The PDK used here is ASAP7 with modified .lib files: the timing, capacitance and power values were changed, while the .lef, .gds and wire RC files are unchanged. All results below are for the modified .lib, and differ from what the original PDK gives.

`src/rtl/bip_pkg.sv`:
```
// rtl/bip_pkg.sv - shared opcode, mux-select and width constants for the BIP processor
package bip_pkg;

    localparam int ADDR_W = 11;
    localparam int OPC_W  = 5;

    localparam logic [OPC_W-1:0] OP_HLT  = 5'b00000;
    localparam logic [OPC_W-1:0] OP_STO  = 5'b00001;
    localparam logic [OPC_W-1:0] OP_LD   = 5'b00010;
    localparam logic [OPC_W-1:0] OP_LDI  = 5'b00011;
    localparam logic [OPC_W-1:0] OP_ADD  = 5'b00100;
    localparam logic [OPC_W-1:0] OP_ADDI = 5'b00101;
    localparam logic [OPC_W-1:0] OP_SUB  = 5'b00110;
    localparam logic [OPC_W-1:0] OP_SUBI = 5'b00111;

    localparam logic [1:0] SELA_RAM = 2'b00;
    localparam logic [1:0] SELA_IMM = 2'b01;
    localparam logic [1:0] SELA_ALU = 2'b10;

    localparam logic SELB_RAM = 1'b0;
    localparam logic SELB_IMM = 1'b1;

    localparam logic ALU_ADD = 1'b0;
    localparam logic ALU_SUB = 1'b1;

endpackage

```
`src/rtl/bip_program_counter.sv`:
```
// rtl/bip_program_counter.sv - 11-bit program counter, increments when wr_pc is set
module bip_program_counter
    import bip_pkg::*;
(
    input  logic              clk,
    input  logic              rst_n,
    input  logic              wr_pc,
    output logic [ADDR_W-1:0] pc
);

    // Natural 11-bit overflow gives the 2047 -> 0 wrap.
    always_ff @(posedge clk or negedge rst_n) begin
        if (!rst_n) begin
            pc <= '0;
        end else if (wr_pc) begin
            pc <= pc + 1'b1;
        end
    end

endmodule

```
`src/rtl/control_block.sv`:
```
// rtl/control_block.sv - BIP instruction decoder and program counter
module control_block
    import bip_pkg::*;
(
    input  logic              clk,
    input  logic              rst_n,
    input  logic [OPC_W-1:0]  OpCode,
    output logic [1:0]        SelA,
    output logic              SelB,
    output logic              WrAcc,
    output logic              Op,
    output logic              WrRam,
    output logic              RdRam,
    output logic [ADDR_W-1:0] Addr
);

    logic wrPc;

    assign wrPc = (OpCode != OP_HLT);

    // Controls are held inactive while reset is asserted so the datapath cannot write.
    always_comb begin
        SelA  = SELA_RAM;
        SelB  = SELB_RAM;
        WrAcc = 1'b0;
        Op    = ALU_ADD;
        WrRam = 1'b0;
        RdRam = 1'b0;
        if (rst_n) begin
            case (OpCode)
                OP_STO: begin
                    WrRam = 1'b1;
                end
                OP_LD: begin
                    SelA  = SELA_RAM;
                    WrAcc = 1'b1;
                    RdRam = 1'b1;
                end
                OP_LDI: begin
                    SelA  = SELA_IMM;
                    WrAcc = 1'b1;
                end
                OP_ADD: begin
                    SelA  = SELA_ALU;
                    SelB  = SELB_RAM;
                    Op    = ALU_ADD;
                    WrAcc = 1'b1;
                    RdRam = 1'b1;
                end
                OP_ADDI: begin
                    SelA  = SELA_ALU;
                    SelB  = SELB_IMM;
                    Op    = ALU_ADD;
                    WrAcc = 1'b1;
                end
                OP_SUB: begin
                    SelA  = SELA_ALU;
                    SelB  = SELB_RAM;
                    Op    = ALU_SUB;
                    WrAcc = 1'b1;
                    RdRam = 1'b1;
                end
                OP_SUBI: begin
                    SelA  = SELA_ALU;
                    SelB  = SELB_IMM;
                    Op    = ALU_SUB;
                    WrAcc = 1'b1;
                end
                default: begin
                end
            endcase
        end
    end

    bip_program_counter u_pc (
        .clk   (clk),
        .rst_n (rst_n),
        .wr_pc (wrPc),
        .pc    (Addr)
    );

endmodule

```
`config.mk`:
```
export PLATFORM = asap7
export DESIGN_NAME = control_block
export DESIGN_NICKNAME = d
export VERILOG_FILES = /design/src/rtl/bip_pkg.sv /design/src/rtl/bip_program_counter.sv /design/src/rtl/control_block.sv
export SDC_FILE = /design/constraint.sdc
export NUM_CORES = 1
export LEC_CHECK = 0
export BC_NLDM_LIB_FILES = /design/modified/asap7sc7p5t_AO_RVT_FF_nldm_211120.lib /design/modified/asap7sc7p5t_INVBUF_RVT_FF_nldm_220122.lib /design/modified/asap7sc7p5t_OA_RVT_FF_nldm_211120.lib /design/modified/asap7sc7p5t_SIMPLE_RVT_FF_nldm_211120.lib /design/modified/asap7sc7p5t_SEQ_RVT_FF_nldm_220123.lib
export BUFFER_PORTS_ARGS = -buffer_cell BUFx2_ASAP7_75t_R
export CORE_UTILIZATION = 40
export CORNER = BC
export DETAILED_ROUTE_END_ITERATION = 8
export PLACE_DENSITY = 0.67
export SYNTH_ARGS = -nofsm -noshare
export SYNTH_HDL_FRONTEND = slang
export SYNTH_SLANG_ARGS = --single-unit
```
`constraint.sdc`:
```
# times in ps, capacitances in fF
create_clock -name clk -period 340 [get_ports clk]
set_input_delay 51 -clock clk [delete_from_list [all_inputs] [get_ports clk]]
set_output_delay 51 -clock clk [all_outputs]
set_load 1 [all_outputs]
```
`asap7_excerpts/config.mk`:
```
# Excerpt of asap7/config.mk
# A value set with ?= is a default, which the design's own settings replace.
export DONT_USE_CELLS          = *x1p*_ASAP7* *xp*_ASAP7*
export DONT_USE_CELLS          += SDF* ICG*
export PLACE_DENSITY ?= 0.60
export MIN_ROUTING_LAYER       ?= M2
export MIN_CLK_ROUTING_LAYER   ?= M4
export MAX_ROUTING_LAYER       ?= M7
```
`asap7_excerpts/tech.lef`:
```
# Excerpt of asap7/lef/asap7_tech_1x_201209.lef
LAYER M2
  TYPE ROUTING ;
  DIRECTION HORIZONTAL ;
  WIDTH 0.018 ;
  PITCH 0.045 0.036 ;
END M2
LAYER M3
  TYPE ROUTING ;
  DIRECTION VERTICAL ;
  PITCH 0.036 ;
  WIDTH 0.018 ;
END M3
LAYER M4
  TYPE ROUTING ;
  DIRECTION HORIZONTAL ;
  PITCH 0.048 ;
  WIDTH 0.024 ;
END M4
LAYER M5
  TYPE ROUTING ;
  DIRECTION VERTICAL ;
  PITCH 0.048 ;
  WIDTH 0.024 ;
END M5
LAYER M6
  TYPE ROUTING ;
  DIRECTION HORIZONTAL ;
  PITCH 0.064 ;
  WIDTH 0.032 ;
END M6
LAYER M7
  TYPE ROUTING ;
  DIRECTION VERTICAL ;
  PITCH 0.064 ;
  WIDTH 0.032 ;
  TYPE ROUTING ;
  DIRECTION VERTICAL ;
END M7
# Excerpt of asap7/lef/asap7sc7p5t_28_R_1x_220121a.lef
SITE asap7sc7p5t
  CLASS CORE ;
  SIZE 0.054 BY 0.270 ;
END asap7sc7p5t
```
`asap7_excerpts/setRC.tcl`:
```
# Excerpt of asap7/setRC.tcl
# Resistance in kohm and capacitance in fF, per um of wire. Final timing uses extracted values instead.
set_layer_rc -layer M2 -resistance 4.62311E-02 -capacitance 1.84542E-01
set_layer_rc -layer M3 -resistance 3.63251E-02 -capacitance 1.53955E-01
set_layer_rc -layer M4 -resistance 2.03083E-02 -capacitance 1.89434E-01
set_layer_rc -layer M5 -resistance 1.93005E-02 -capacitance 1.71593E-01
set_layer_rc -layer M6 -resistance 1.18619E-02 -capacitance 1.76146E-01
set_layer_rc -layer M7 -resistance 1.25311E-02 -capacitance 1.47030E-01
set_wire_rc -signal -resistance 3.23151E-02 -capacitance 1.73323E-01
set_wire_rc -clock -resistance 5.13971E-02 -capacitance 1.44549E-01
```
`asap7_excerpts/modified/cells.lib`:
```
/* modified .lib (not the original values) */
/* Excerpt of the modified library that the flow read. It holds, for a selection of cell families,
   the type with the most total area after synthesis (run 1). It also covers part of the worst setup
   path after synthesis (run 1). Some of that path's arcs have their delay table, with only the
   index points near the path's slews and loads. Of an arc's conditions, only those that set its
   delay on the path are kept. Further tables are examples, with their first few index points only.
   All files have the units and conditions of the first. Everything else is left out. */
/* /design/modified/asap7sc7p5t_AO_RVT_FF_nldm_211120.lib (modified) */
library (asap7sc7p5t_AO_RVT_FF_nldm_211120) {
  delay_model : table_lookup;
  capacitive_load_unit (1,ff);
  leakage_power_unit : "1pW";
  time_unit : "1ps";
  voltage_unit : "1V";
  nom_voltage : 0.77;
  lu_table_template (delay_template_7x7_x1) {
    variable_1 : input_net_transition;
    variable_2 : total_output_net_capacitance;
  }
  cell (AO21x1_ASAP7_75t_R) {
    area : 0.08748;
    leakage_power () {
      value : 74.6337;
    }
    pin (Y) {
      direction : output;
      function : "(A1 * A2) + (B)";
      max_capacitance : 46.08;
      timing () {
        related_pin : "A1";
        timing_sense : positive_unate;
        timing_type : combinational;
        cell_rise (delay_template_7x7_x1) {
          index_1 ("5, 10, 20");
          index_2 ("0.72, 1.44");
          values ( \
            "8.4908, 10.0572", \
            "9.09537, 10.6643", \
            "10.0964, 11.694" \
          );
        }
      }
    }
    pin (A1) {
      direction : input;
      capacitance : 0.471206;
    }
    pin (A2) {
      direction : input;
      capacitance : 0.481971;
    }
    pin (B) {
      direction : input;
      capacitance : 0.482192;
    }
  }
}
/* /design/modified/asap7sc7p5t_INVBUF_RVT_FF_nldm_220122.lib (modified) */
library (asap7sc7p5t_INVBUF_RVT_FF_nldm_211120) {
  lu_table_template (delay_template_7x7_x1) {
    variable_1 : input_net_transition;
    variable_2 : total_output_net_capacitance;
  }
  power_lut_template (power_template_7x7_x1) {
    variable_1 : input_transition_time;
    variable_2 : total_output_net_capacitance;
  }
  cell (BUFx6f_ASAP7_75t_R) {
    area : 0.1458;
    leakage_power () {
      value : 146.121;
    }
    pin (Y) {
      direction : output;
      function : "A";
      max_capacitance : 184.32;
      timing () {
        related_pin : "A";
        timing_sense : positive_unate;
        timing_type : combinational;
        cell_rise (delay_template_7x7_x1) {
          index_1 ("5, 10");
          index_2 ("2.88, 5.76");
          values ( \
            "8.04931, 9.27238", \
            "9.18374, 10.4006" \
          );
        }
      }
    }
    pin (A) {
      direction : input;
      capacitance : 1.03986;
    }
  }
  cell (INVx1_ASAP7_75t_R) {
    area : 0.04374;
    leakage_power () {
      value : 32.6162;
    }
    pin (Y) {
      direction : output;
      function : "!A";
      max_capacitance : 46.08;
      timing () {
        related_pin : "A";
        timing_sense : negative_unate;
        timing_type : combinational;
        cell_rise (delay_template_7x7_x1) {
          index_1 ("5, 10");
          index_2 ("0.72, 1.44");
          values ( \
            "4.7877, 6.60815", \
            "6.15016, 8.15834" \
          );
        }
      }
      internal_power () {
        related_pin : "A";
        rise_power (power_template_7x7_x1) {
          index_1 ("5, 10");
          index_2 ("0.72, 1.44, 2.88");
          values ( \
            "0.149869, 0.154352, 0.158029", \
            "0.144299, 0.146996, 0.149726" \
          );
        }
      }
    }
    pin (A) {
      direction : input;
      capacitance : 0.731576;
    }
  }
}
/* /design/modified/asap7sc7p5t_OA_RVT_FF_nldm_211120.lib (modified) */
library (asap7sc7p5t_OA_RVT_FF_nldm_211120) {
  lu_table_template (delay_template_7x7_x1) {
    variable_1 : input_net_transition;
    variable_2 : total_output_net_capacitance;
  }
  cell (OA21x2_ASAP7_75t_R) {
    area : 0.10206;
    pin (Y) {
      direction : output;
      function : "(A1 * B) + (A2 * B)";
      max_capacitance : 92.16;
      timing () {
        related_pin : "B";
        timing_sense : positive_unate;
        timing_type : combinational;
        when : "(A1 * !A2)";
        cell_rise (delay_template_7x7_x1) {
          index_1 ("10, 20, 40, 80");
          index_2 ("1.44, 2.88");
          values ( \
            "16.2818, 18.7036", \
            "17.985, 20.4034", \
            "20.6273, 23.1088", \
            "24.4303, 26.9618" \
          );
        }
      }
    }
    pin (A1) {
      direction : input;
      capacitance : 0.69256;
    }
    pin (A2) {
      direction : input;
      capacitance : 0.726309;
    }
    pin (B) {
      direction : input;
      capacitance : 0.71268;
    }
  }
  cell (OAI21x1_ASAP7_75t_R) {
    area : 0.11664;
    leakage_power () {
      value : 47.6188;
    }
    pin (Y) {
      direction : output;
      function : "(!A1 * !A2) + (!B)";
      max_capacitance : 46.08;
    }
    pin (A1) {
      direction : input;
      capacitance : 1.38792;
    }
    pin (A2) {
      direction : input;
      capacitance : 1.20839;
    }
    pin (B) {
      direction : input;
      capacitance : 1.54436;
    }
  }
}
/* /design/modified/asap7sc7p5t_SIMPLE_RVT_FF_nldm_211120.lib (modified) */
library (asap7sc7p5t_SIMPLE_RVT_FF_nldm_250407) {
  lu_table_template (delay_template_7x7) {
    variable_1 : input_net_transition;
    variable_2 : total_output_net_capacitance;
  }
  power_lut_template (power_template_7x7) {
    variable_1 : input_transition_time;
    variable_2 : total_output_net_capacitance;
  }
  cell (AND2x2_ASAP7_75t_R) {
    area : 0.08748;
    cell_leakage_power : 46.6086;
    leakage_power () {
      value : 46.6086;
    }
    pin (Y) {
      direction : output;
      function : "(A * B)";
      max_capacitance : 92.16;
      timing () {
        related_pin : "B";
        timing_sense : positive_unate;
        timing_type : combinational;
        cell_rise (delay_template_7x7) {
          index_1 ("5, 10");
          index_2 ("1.44, 2.88, 5.76");
          values ( \
            "12.8063, 15.0163, 18.8162", \
            "14.0865, 16.287, 20.0987" \
          );
        }
      }
    }
    pin (A) {
      direction : input;
      capacitance : 0.475043;
    }
    pin (B) {
      direction : input;
      capacitance : 0.484689;
    }
  }
  cell (AND3x1_ASAP7_75t_R) {
    area : 0.08748;
    pin (Y) {
      direction : output;
      function : "(A * B * C)";
      max_capacitance : 46.08;
      timing () {
        related_pin : "B";
        timing_sense : positive_unate;
        timing_type : combinational;
        cell_rise (delay_template_7x7) {
          index_1 ("5, 10");
          index_2 ("2.88, 5.76");
          values ( \
            "20.9668, 28.0059", \
            "21.7966, 28.8385" \
          );
        }
      }
    }
    pin (A) {
      direction : input;
      capacitance : 0.54879;
    }
    pin (B) {
      direction : input;
      capacitance : 0.514455;
    }
    pin (C) {
      direction : input;
      capacitance : 0.54215;
    }
  }
  cell (NAND2x2_ASAP7_75t_R) {
    area : 0.1458;
    cell_leakage_power : 129.982;
    leakage_power () {
      value : 129.982;
    }
    pin (Y) {
      direction : output;
      function : "(!A) + (!B)";
      max_capacitance : 92.16;
      timing () {
        related_pin : "A";
        timing_sense : negative_unate;
        timing_type : combinational;
        cell_rise (delay_template_7x7) {
          index_1 ("5, 10, 20");
          index_2 ("1.44, 2.88, 5.76");
          values ( \
            "6.85498, 8.65068, 12.1363", \
            "8.32027, 10.1269, 13.6347", \
            "10.8804, 13.0429, 16.7025" \
          );
        }
      }
    }
    pin (A) {
      direction : input;
      capacitance : 1.6163;
    }
    pin (B) {
      direction : input;
      capacitance : 1.71076;
    }
  }
  cell (NOR3x1_ASAP7_75t_R) {
    area : 0.16038;
    cell_leakage_power : 36.8499;
    leakage_power () {
      value : 36.8499;
    }
    pin (Y) {
      direction : output;
      function : "(!A * !B * !C)";
      max_capacitance : 46.08;
      timing () {
        related_pin : "A";
        timing_sense : negative_unate;
        timing_type : combinational;
        cell_rise (delay_template_7x7) {
          index_1 ("5, 10");
          index_2 ("0.72, 1.44");
          values ( \
            "6.61459, 8.64972", \
            "7.958, 10.0204" \
          );
        }
      }
    }
    pin (A) {
      direction : input;
      capacitance : 1.14818;
    }
    pin (B) {
      direction : input;
      capacitance : 1.11719;
    }
    pin (C) {
      direction : input;
      capacitance : 1.08576;
    }
  }
  cell (OR3x1_ASAP7_75t_R) {
    area : 0.08748;
    cell_leakage_power : 56.7892;
    leakage_power () {
      value : 56.7892;
    }
    pin (Y) {
      direction : output;
      function : "(A) + (B) + (C)";
      max_capacitance : 46.08;
      timing () {
        related_pin : "A";
        timing_sense : positive_unate;
        timing_type : combinational;
        cell_rise (delay_template_7x7) {
          index_1 ("5, 10, 20");
          index_2 ("0.72, 1.44");
          values ( \
            "8.08828, 9.77354", \
            "9.22768, 10.9151", \
            "10.784, 12.4957" \
          );
        }
      }
    }
    pin (A) {
      direction : input;
      capacitance : 0.594862;
    }
    pin (B) {
      direction : input;
      capacitance : 0.558;
    }
    pin (C) {
      direction : input;
      capacitance : 0.588104;
    }
  }
  cell (TIEHIx1_ASAP7_75t_R) {
    area : 0.04374;
    cell_leakage_power : 0.467017;
    leakage_power () {
      value : 0.467017;
    }
    pin (H) {
      direction : output;
      function : "1";
    }
  }
  cell (XNOR2x1_ASAP7_75t_R) {
    area : 0.17496;
    cell_leakage_power : 97.3276;
    leakage_power () {
      value : 97.3276;
    }
    pin (Y) {
      direction : output;
      function : "(A * B) + (!A * !B)";
      max_capacitance : 46.08;
      timing () {
        related_pin : "A";
        timing_sense : non_unate;
        timing_type : combinational;
        cell_rise (delay_template_7x7) {
          index_1 ("5, 10");
          index_2 ("0.72, 1.44, 2.88");
          values ( \
            "7.78407, 9.86399, 13.8608", \
            "9.43063, 11.4714, 15.4649" \
          );
        }
      }
      internal_power () {
        related_pin : "B";
        rise_power (power_template_7x7) {
          index_1 ("5, 10, 20");
          index_2 ("0.72, 1.44");
          values ( \
            "0.763317, 0.766561", \
            "0.753838, 0.758356", \
            "0.751211, 0.753653" \
          );
        }
      }
    }
    pin (A) {
      direction : input;
      capacitance : 1.26092;
    }
    pin (B) {
      direction : input;
      capacitance : 1.27443;
    }
  }
}
/* /design/modified/asap7sc7p5t_SEQ_RVT_FF_nldm_220123.lib (modified) */
library (asap7sc7p5t_SEQ_RVT_FF_nldm_220123) {
  lu_table_template (delay_template_7x7) {
    variable_1 : input_net_transition;
    variable_2 : total_output_net_capacitance;
  }
  power_lut_template (passive_power_template_7x1) {
    variable_1 : input_transition_time;
  }
  cell (DFFASRHQNx1_ASAP7_75t_R) {
    area : 0.37908;
    leakage_power () {
      value : 127.75;
    }
    pin (QN) {
      direction : output;
      function : "IQN";
      max_capacitance : 46.08;
      timing () {
        related_pin : "CLK";
        timing_sense : non_unate;
        timing_type : rising_edge;
        cell_rise (delay_template_7x7) {
          index_1 ("5, 10");
          index_2 ("0.72, 1.44, 2.88");
          values ( \
            "24.7524, 27.1188, 31.0246", \
            "25.7675, 28.1407, 32.0484" \
          );
        }
      }
    }
    pin (CLK) {
      direction : input;
      capacitance : 0.558499;
      internal_power () {
        when : "(!D * !RESETN * !SETN * !QN)";
        rise_power (passive_power_template_7x1) {
          index_1 ("5, 10, 20");
          values ( \
            "0.230805, 0.227465, 0.224231" \
          );
        }
      }
    }
    pin (D) {
      direction : input;
      capacitance : 0.692006;
    }
    pin (RESETN) {
      direction : input;
      capacitance : 0.891229;
    }
    pin (SETN) {
      direction : input;
      capacitance : 1.29255;
    }
    ff (IQN,IQNN) {
      clear : "!SETN";
      clocked_on : "CLK";
      next_state : "!D";
      preset : "!RESETN";
    }
  }
}
```
Results with the modified .lib:
### The excerpt's cells in the synthesized netlist (run 1)

Instances and area
* DFFASRHQNx1: count 11, area 4.170 um^2
* XNOR2x1: count 5, area 0.875 um^2
* INVx1: count 17, area 0.744 um^2
* AND2x2: count 5, area 0.437 um^2
* OR3x1: count 5, area 0.437 um^2
* AND3x1: count 3, area 0.262 um^2
* OAI21x1: count 2, area 0.233 um^2
* NOR3x1: count 1, area 0.160 um^2
* BUFx6f: count 1, area 0.146 um^2
* NAND2x2: count 1, area 0.146 um^2
* OA21x2: count 1, area 0.102 um^2
* AO21x1: count 1, area 0.087 um^2
* TIEHIx1: count 1, area 0.044 um^2
* types not in the excerpt (6): count 10, area 1.210 um^2
* total: count 64, area 9.054 um^2

### Slew, load and delay along the worst setup path after synthesis (run 1)

Ideal clock, no wire load.

* kind: input port to output port
* input arrival: 51.0 ps

Arc by arc
* INVx1: timing arc A->Y, transitions fall->rise, input transition 0.0 ps, fanout 1, output load 0.51 fF, arc delay 3.0 ps, output arrival 54.0 ps
* AND3x1: timing arc B->Y, transitions rise->rise, input transition 3.5 ps, fanout 6, output load 3.34 fF, arc delay 21.8 ps, output arrival 75.8 ps
* OA21x2: timing arc B->Y, transitions rise->rise, input transition 21.1 ps, fanout 2, output load 1.48 fF, arc delay 18.2 ps, output arrival 94.0 ps
* AND2x2: timing arc B->Y, transitions rise->rise, input transition 8.6 ps, fanout 1, output load 1.00 fF, arc delay 13.1 ps, output arrival 107.1 ps

* data arrival time: 107.1 ps
* data required time: 289.0 ps
* slack: 181.9 ps

Results with the modified .lib:
==> metrics.md, run 1 <==
| Metric | Value |
|---|---|
| Status | `complete, no violations` |
| Fill cell total of the finished layout | `125` |
| Worst R2R Setup Slack | `217 ps` |
| Tightest Pin Transition | `29.6 ps` |
| Min cycle time layout | `186 ps` |
| Data arrival time of the critical path | `135 ps` |
| Cts hold-fix bufs | `0` |
| Mapped Area | `9.05 µm²` |
| Register bank with the most flops | `u_pc.pc` |
| Routed vias/inst | `4.58` |
| CTS resizes | `0` |
| DRT antenna net count | `0` |
| Synth area leader | `DFFASRHQNx1` |
| F_max | `5370 MHz` |
| Static Leak | `4.08 nW` |
| Crit. End Element | `output port` |
| Fraction of layout cells with a size suffix above 1 | `0.390` |
| Skew final | `1.72 ps` |
| I/O pins | `25` |
| IO buf count | `24` |
| Slew headroom | `0.907` |
| Worst-path clk slew | `10 ps` |
| Setup violators final | `0` |
| Die height | `6.76 µm` |
| Reg area | `4.17 µm²` |
| Slew Limit Fails | `0` |
| Vias in the first global route | `630` |
| Top post-synthesis cells by area | `DFFASRHQNx1 (46%), XNOR2x1 (9.7%), INVx1 (8.2%), XNOR2x2 (5.3%), AND2x2 (4.8%)` |
| Async SR Flop Fraction | `1.00` |
| Sequential fraction of the synthesis area | `0.461` |
| FP Rows | `17` |
| Regs by FF count | `u_pc.pc: 11 flops` |
| GRT Util Overall | `0.0431` |
| H-tree Lvls | `1` |
| Setup bufs post-CTS | `0` |
| CTS tree | `done` |
| Startpoint Class | `primary input` |
| Power per cell area | `16100 nW/µm²` |
| Synth warn | `1` |
| Drt first pass iters | `2` |
| Distinct cell type count after synthesis | `19` |
| Routability Congestion | `0.489` |
| GR Overflow Total | `0` |
| Drt total wl | `147 µm` |
| Drt wl/cell | `1.10 µm` |
| Clk sinks | `11` |
| Post-synth top cells | `INVx1 (17), DFFASRHQNx1 (11), AND2x2 (5), OR3x1 (5), XNOR2x1 (5)` |
| Fin crit share | `0.548` |
| Die Span X | `6.76 µm` |
| Area growth, synth to finish | `36.4%` |
| RSZ-0062 raised after global routing | `no` |
| Largest net degree at the start of global routing | `13` |
| # nets final | `108` |
| Core area | `21.6 µm²` |
| Antenna diodes | `0` |
| HP Class | `flip-flop to flip-flop` |
| Main synth FF type | `DFFASRHQNx1` |
| CP max FO | `12` |
| Post-DP Area | `12.0 µm²` |
| Top cell type's share of synthesized area | `0.461` |
| Cell Count Post-Placement | `130` |
| Cell area after layout | `12.3 µm²` |
| Post-route insts no fill | `134` |
| Critical Path RT | `289 ps` |
| Vias post-DR | `614` |
| Most common cell in the netlist | `INVx1` |
| Avg Synthesized Cell Area | `0.141 µm²` |
| Routed length on M2 | `44 µm` |
| Later-pin clock latency in the skew report | `21 ps` |
| Max cap viols | `0` |
| Post-DP HPWL | `129 µm` |
| VDD IR max | `0.00395 V` |
| Number of synthesized register bits | `11` |
| DIE AREA | `45.7 µm²` |
| First-pass GRT wire length | `244 µm` |
| M4 WL | `16 µm` |
| Fin. Hold Viols | `0` |
| Initial Util | `0.420` |
| Max clock buf depth | `2` |
| DRC | `0` |
| Gate Count Post-Synth | `64` |
| Initial DRC count | `3` |
| WS Path Type | `primary input to output port` |
| Num CTS Buffers | `3` |
| Total negative slack | `0 ps` |
| Root buffer cell | `BUFx2` |
| Area of the multi-input gates | `3.88 µm²` |
| M3 routed WL | `75 µm` |
| Max reg flops | `11` |
[layout make-up]
type                    instances  area share
clock buffers                   4      0.0272
tie cells                      11      0.0390
inverters                      17      0.0602
multi-input cells              33       0.314
flip-flops and latches         11       0.338
repair buffers                 24       0.142
well taps                      34      0.0803
[cells in the final DEF, fill, tap and decap left out]
master / n
OR3x1: 5
DFFASRHQNx1: 11
OA21x2: 1
OR5x1: 1
AND3x1: 3
BUFx2: 27
NOR3x1: 1
BUFx5: 1
OAI21x1: 2
AO21x1: 1
XNOR2x2: 3
NAND2x2: 1
OR4x1: 2
INVx1: 17
TIEHIx1: 11
AND4x1: 2
AND2x2: 5
XNOR2x1: 5
OR3x4: 1
[final timing paths]
kind                            cells past startpoint                      end                     from
worst max-delay path                                5                    RdRam                    rst_n
worst min-delay path                                2  u_pc.pc[10]$_DFFE_PN0P_  u_pc.pc[10]$_DFFE_PN0P_
worst max register to register                      4  u_pc.pc[10]$_DFFE_PN0P_   u_pc.pc[4]$_DFFE_PN0P_
worst min register to register                      2  u_pc.pc[10]$_DFFE_PN0P_  u_pc.pc[10]$_DFFE_PN0P_
max in group asynchronous                           1   u_pc.pc[9]$_DFFE_PN0P_                    rst_n
min in group asynchronous                           1   u_pc.pc[2]$_DFFE_PN0P_                    rst_n
[power by group]
part,internal [mW],total [mW],switching (mW)
clock network,0.0160,0.0318,0.0158
logic,0.0523,0.0943,0.0419
registers,0.0519,0.0730,0.0212
total,0.120,0.199,0.0789
[metal layers]
metal / share of wire / up-vias / GRT usage
M7: 0 / - / 0
M6: 0 / 0 / 0
M5: 0.075 / 0 / 0.0177
M4: 0.11 / 21 / 0.0279
M3: 0.51 / 37 / 0.0908
M2: 0.30 / 308 / 0.0747
M1: - / 248 / -
[critical path: stages]
cell and delay [ps]:
BUFx2 17, AND3x1 26, OA21x2 18, AND2x2 12, BUFx2 9
[metrics by stage]
stage                     setup WS [ps]  hold WS [ps]  utilization  total power, mW
after floorplan                     182          31.9            -            0.148
after global placement              155          30.9        0.557            0.168
after detailed placement            154          31.4        0.557            0.169
after CTS                           154          31.5        0.573            0.201
after global routing                150          32.4        0.573            0.208
final                               154          31.4        0.573            0.199
[cell families (layout without fill, tap and decap cells)]
group | after synthesis | in the layout | share of synthesized area
and+or+nand+nor | 21 | 21 | 0.232
buffers and inverters | 19 | 45 | 0.106
DFF | 11 | 11 | 0.461
xor gates and xnor gates | 8 | 8 | 0.150
AOI/OAI and AO/OA | 4 | 4 | 0.0467
other | 1 | 11 | 0.00483
No activity file was read; power rests on OpenSTA's default activity.
==> run 2: changes to the inputs <==
--- a/config.mk
+++ b/config.mk
@@ -10,7 +10,7 @@
 export CORE_UTILIZATION = 40
 export CORNER = BC
 export DETAILED_ROUTE_END_ITERATION = 8
-export PLACE_DENSITY = 0.67
+export PLACE_DENSITY = 0.69
 export SYNTH_ARGS = -nofsm -noshare
 export SYNTH_HDL_FRONTEND = slang
 export SYNTH_SLANG_ARGS = --single-unit
==> constraint.sdc (replaced) <==
# times in ps, capacitances in fF
create_clock -name clk -period 170 [get_ports clk]
set_input_delay 25.5 -clock clk [delete_from_list [all_inputs] [get_ports clk]]
set_output_delay 25.5 -clock clk [all_outputs]
set_load 1 [all_outputs]
Results with the modified .lib:
==> metrics.md, run 2 (synthesized netlist as in run 1, its figures left out) <==
| Metric | Value |
|---|---|
| Setup violators final | `0` |
| Max clock buf depth | `2` |
| Later-pin clock latency in the skew report | `21 ps` |
| Regs by FF count | `u_pc.pc: 11 flops` |
| GR Overflow Total | `0` |
| Register bank with the most flops | `u_pc.pc` |
| F_max | `7350 MHz` |
| Slew headroom | `0.905` |
| Root buffer cell | `BUFx2` |
| DIE AREA | `45.7 µm²` |
| CTS resizes | `0` |
| Skew final | `1.53 ps` |
| Total negative slack | `0 ps` |
| Critical Path RT | `145 ps` |
| Vias in the first global route | `674` |
| CTS tree | `done` |
| Tightest Pin Transition | `30.4 ps` |
| Num CTS Buffers | `3` |
| Clk sinks | `11` |
| Status | `complete, no violations` |
| Crit. End Element | `output port` |
| # nets final | `108` |
| Reg-to-Reg End | `u_pc.pc[10]$_DFFE_PN0P_` |
| Fin. Hold Viols | `0` |
| Data arrival time of the critical path | `111 ps` |
| Fin crit share | `0.801` |
| HP Class | `primary input to async pin` |
| CP max FO | `12` |
| Core area | `21.6 µm²` |
| Slew Limit Fails | `0` |
| Power per cell area | `32400 nW/µm²` |
| Commonest non-fill, non-tap cell in the layout | `BUFx2` |
| Startpoint Class | `primary input` |
| DRT antenna net count | `0` |
| RSZ-0062 raised after global routing | `no` |
| Routability Congestion | `0.497` |
| Most frequent cells in the layout | `BUFx2 (27), INVx1 (17), DFFASRHQNx1 (11), TIEHIx1 (11)` |
| IO buf count | `24` |
| Worst R2R Setup Slack | `46 ps` |
| R2R Path Start | `u_pc.pc[4]$_DFFE_PN0P_` |
| Vias post-DR | `653` |
| Int Power | `240 µW` |
| FP Rows | `17` |
| Setup bufs post-CTS | `0` |
| GRT Util Overall | `0.0471` |
| Switch Pwr | `160 µW` |
| Routed vias/inst | `4.87` |
| Fraction of layout cells with a size suffix above 1 | `0.390` |
| VDD IR max | `0.00650 V` |
| Cell count of the worst reg-to-reg path | `4` |
| Worst-path clk slew | `12 ps` |
| Sequential Power Share | `0.365` |
| First-pass GRT wire length | `261 µm` |
| H-tree Lvls | `1` |
| Initial Util | `0.420` |
| Max reg flops | `11` |
| Largest net degree at the start of global routing | `13` |
| Antenna diodes | `0` |
| Drt total wl | `155 µm` |
| Drt wl/cell | `1.16 µm` |
| Cts hold-fix bufs | `0` |
| Drt first pass iters | `1` |
| DRC | `0` |
| Area growth, synth to finish | `36.4%` |
| Die Span X | `6.76 µm` |
| Hold WS | `6.28 ps` |
| Post-DP HPWL | `130 µm` |
| WS Path Type | `primary input to output port` |
| Combinational power share | `0.471` |
| Sw Share | `0.399` |
| Static Leak | `4.08 nW` |
| I/O pins | `25` |
| Initial DRC count | `0` |
| Min cycle time layout | `136 ps` |
| Die height | `6.76 µm` |
| Clock power frac | `0.163` |
| Max cap viols | `0` |
[run 2: cell counts in the layout (fill, tap and decap cells not counted)]
Identical to the previous run, type by type.
[run 2: per-stage QoR]
step | cell area [µm²] | std cells | power (mW) | setup WS, ps | utilization
final | 12.3 | 134 | 0.400 | 33.9 | 0.573
after global routing | 12.3 | 134 | 0.419 | 31.3 | 0.573
after CTS | 12.3 | 134 | 0.403 | 35.4 | 0.573
after detailed placement | 12.0 | 130 | 0.338 | 35.4 | 0.557
after global placement | 12.0 | 130 | 0.335 | 36.0 | 0.557
after floorplan | 9.49 | 74 | 0.296 | 53.2 | -
[run 2: area by class of cell]
class                      instances  area [µm²]
timing repair buffer              24        1.75
tap                               34       0.991
fill                             142        9.21
clock buffer                       4       0.335
tie                               11       0.481
multi-input combinational         33        3.88
sequential                        11        4.17
inverter                          17       0.744
[run 2: worst max-delay path: stages]
cell and delay [ps]:
BUFx2 17, AND3x1 26, OA21x2 18, AND2x2 12, BUFx2 9
[run 2: metal layers]
metal / vias to the layer above / GRT usage / wire [µm] / share of wire
M4: 25 / 0.0269 / 14 / 0.090
M3: 38 / 0.0886 / 72 / 0.46
M6: 0 / 0 / 0 / 0
M2: 343 / 0.0825 / 50 / 0.32
M7: - / 0 / 0 / 0
M5: 0 / 0.0365 / 17 / 0.11
M1: 247 / - / - / -
[run 2: worst max-delay path by stage]
stage                    from                     end  depth (start not counted)
detailed placement      rst_n                   RdRam                          5
floorplan           OpCode[1]  u_pc.pc[7]$_DFFE_PN0P_                          4
finish                  rst_n                   RdRam                          5
global placement        rst_n                   RdRam                          5
global route            rst_n                   RdRam                          5
CTS                     rst_n                   RdRam                          5
[run 2: power by group through the flow]
stage               combinational (mW)  clock, mW  sequential [mW]
finish                           0.189     0.0654            0.146
global route                     0.200     0.0696            0.150
CTS                              0.191     0.0658            0.146
detailed placement               0.190          0            0.148
global placement                 0.188          0            0.148
floorplan                        0.166          0            0.130
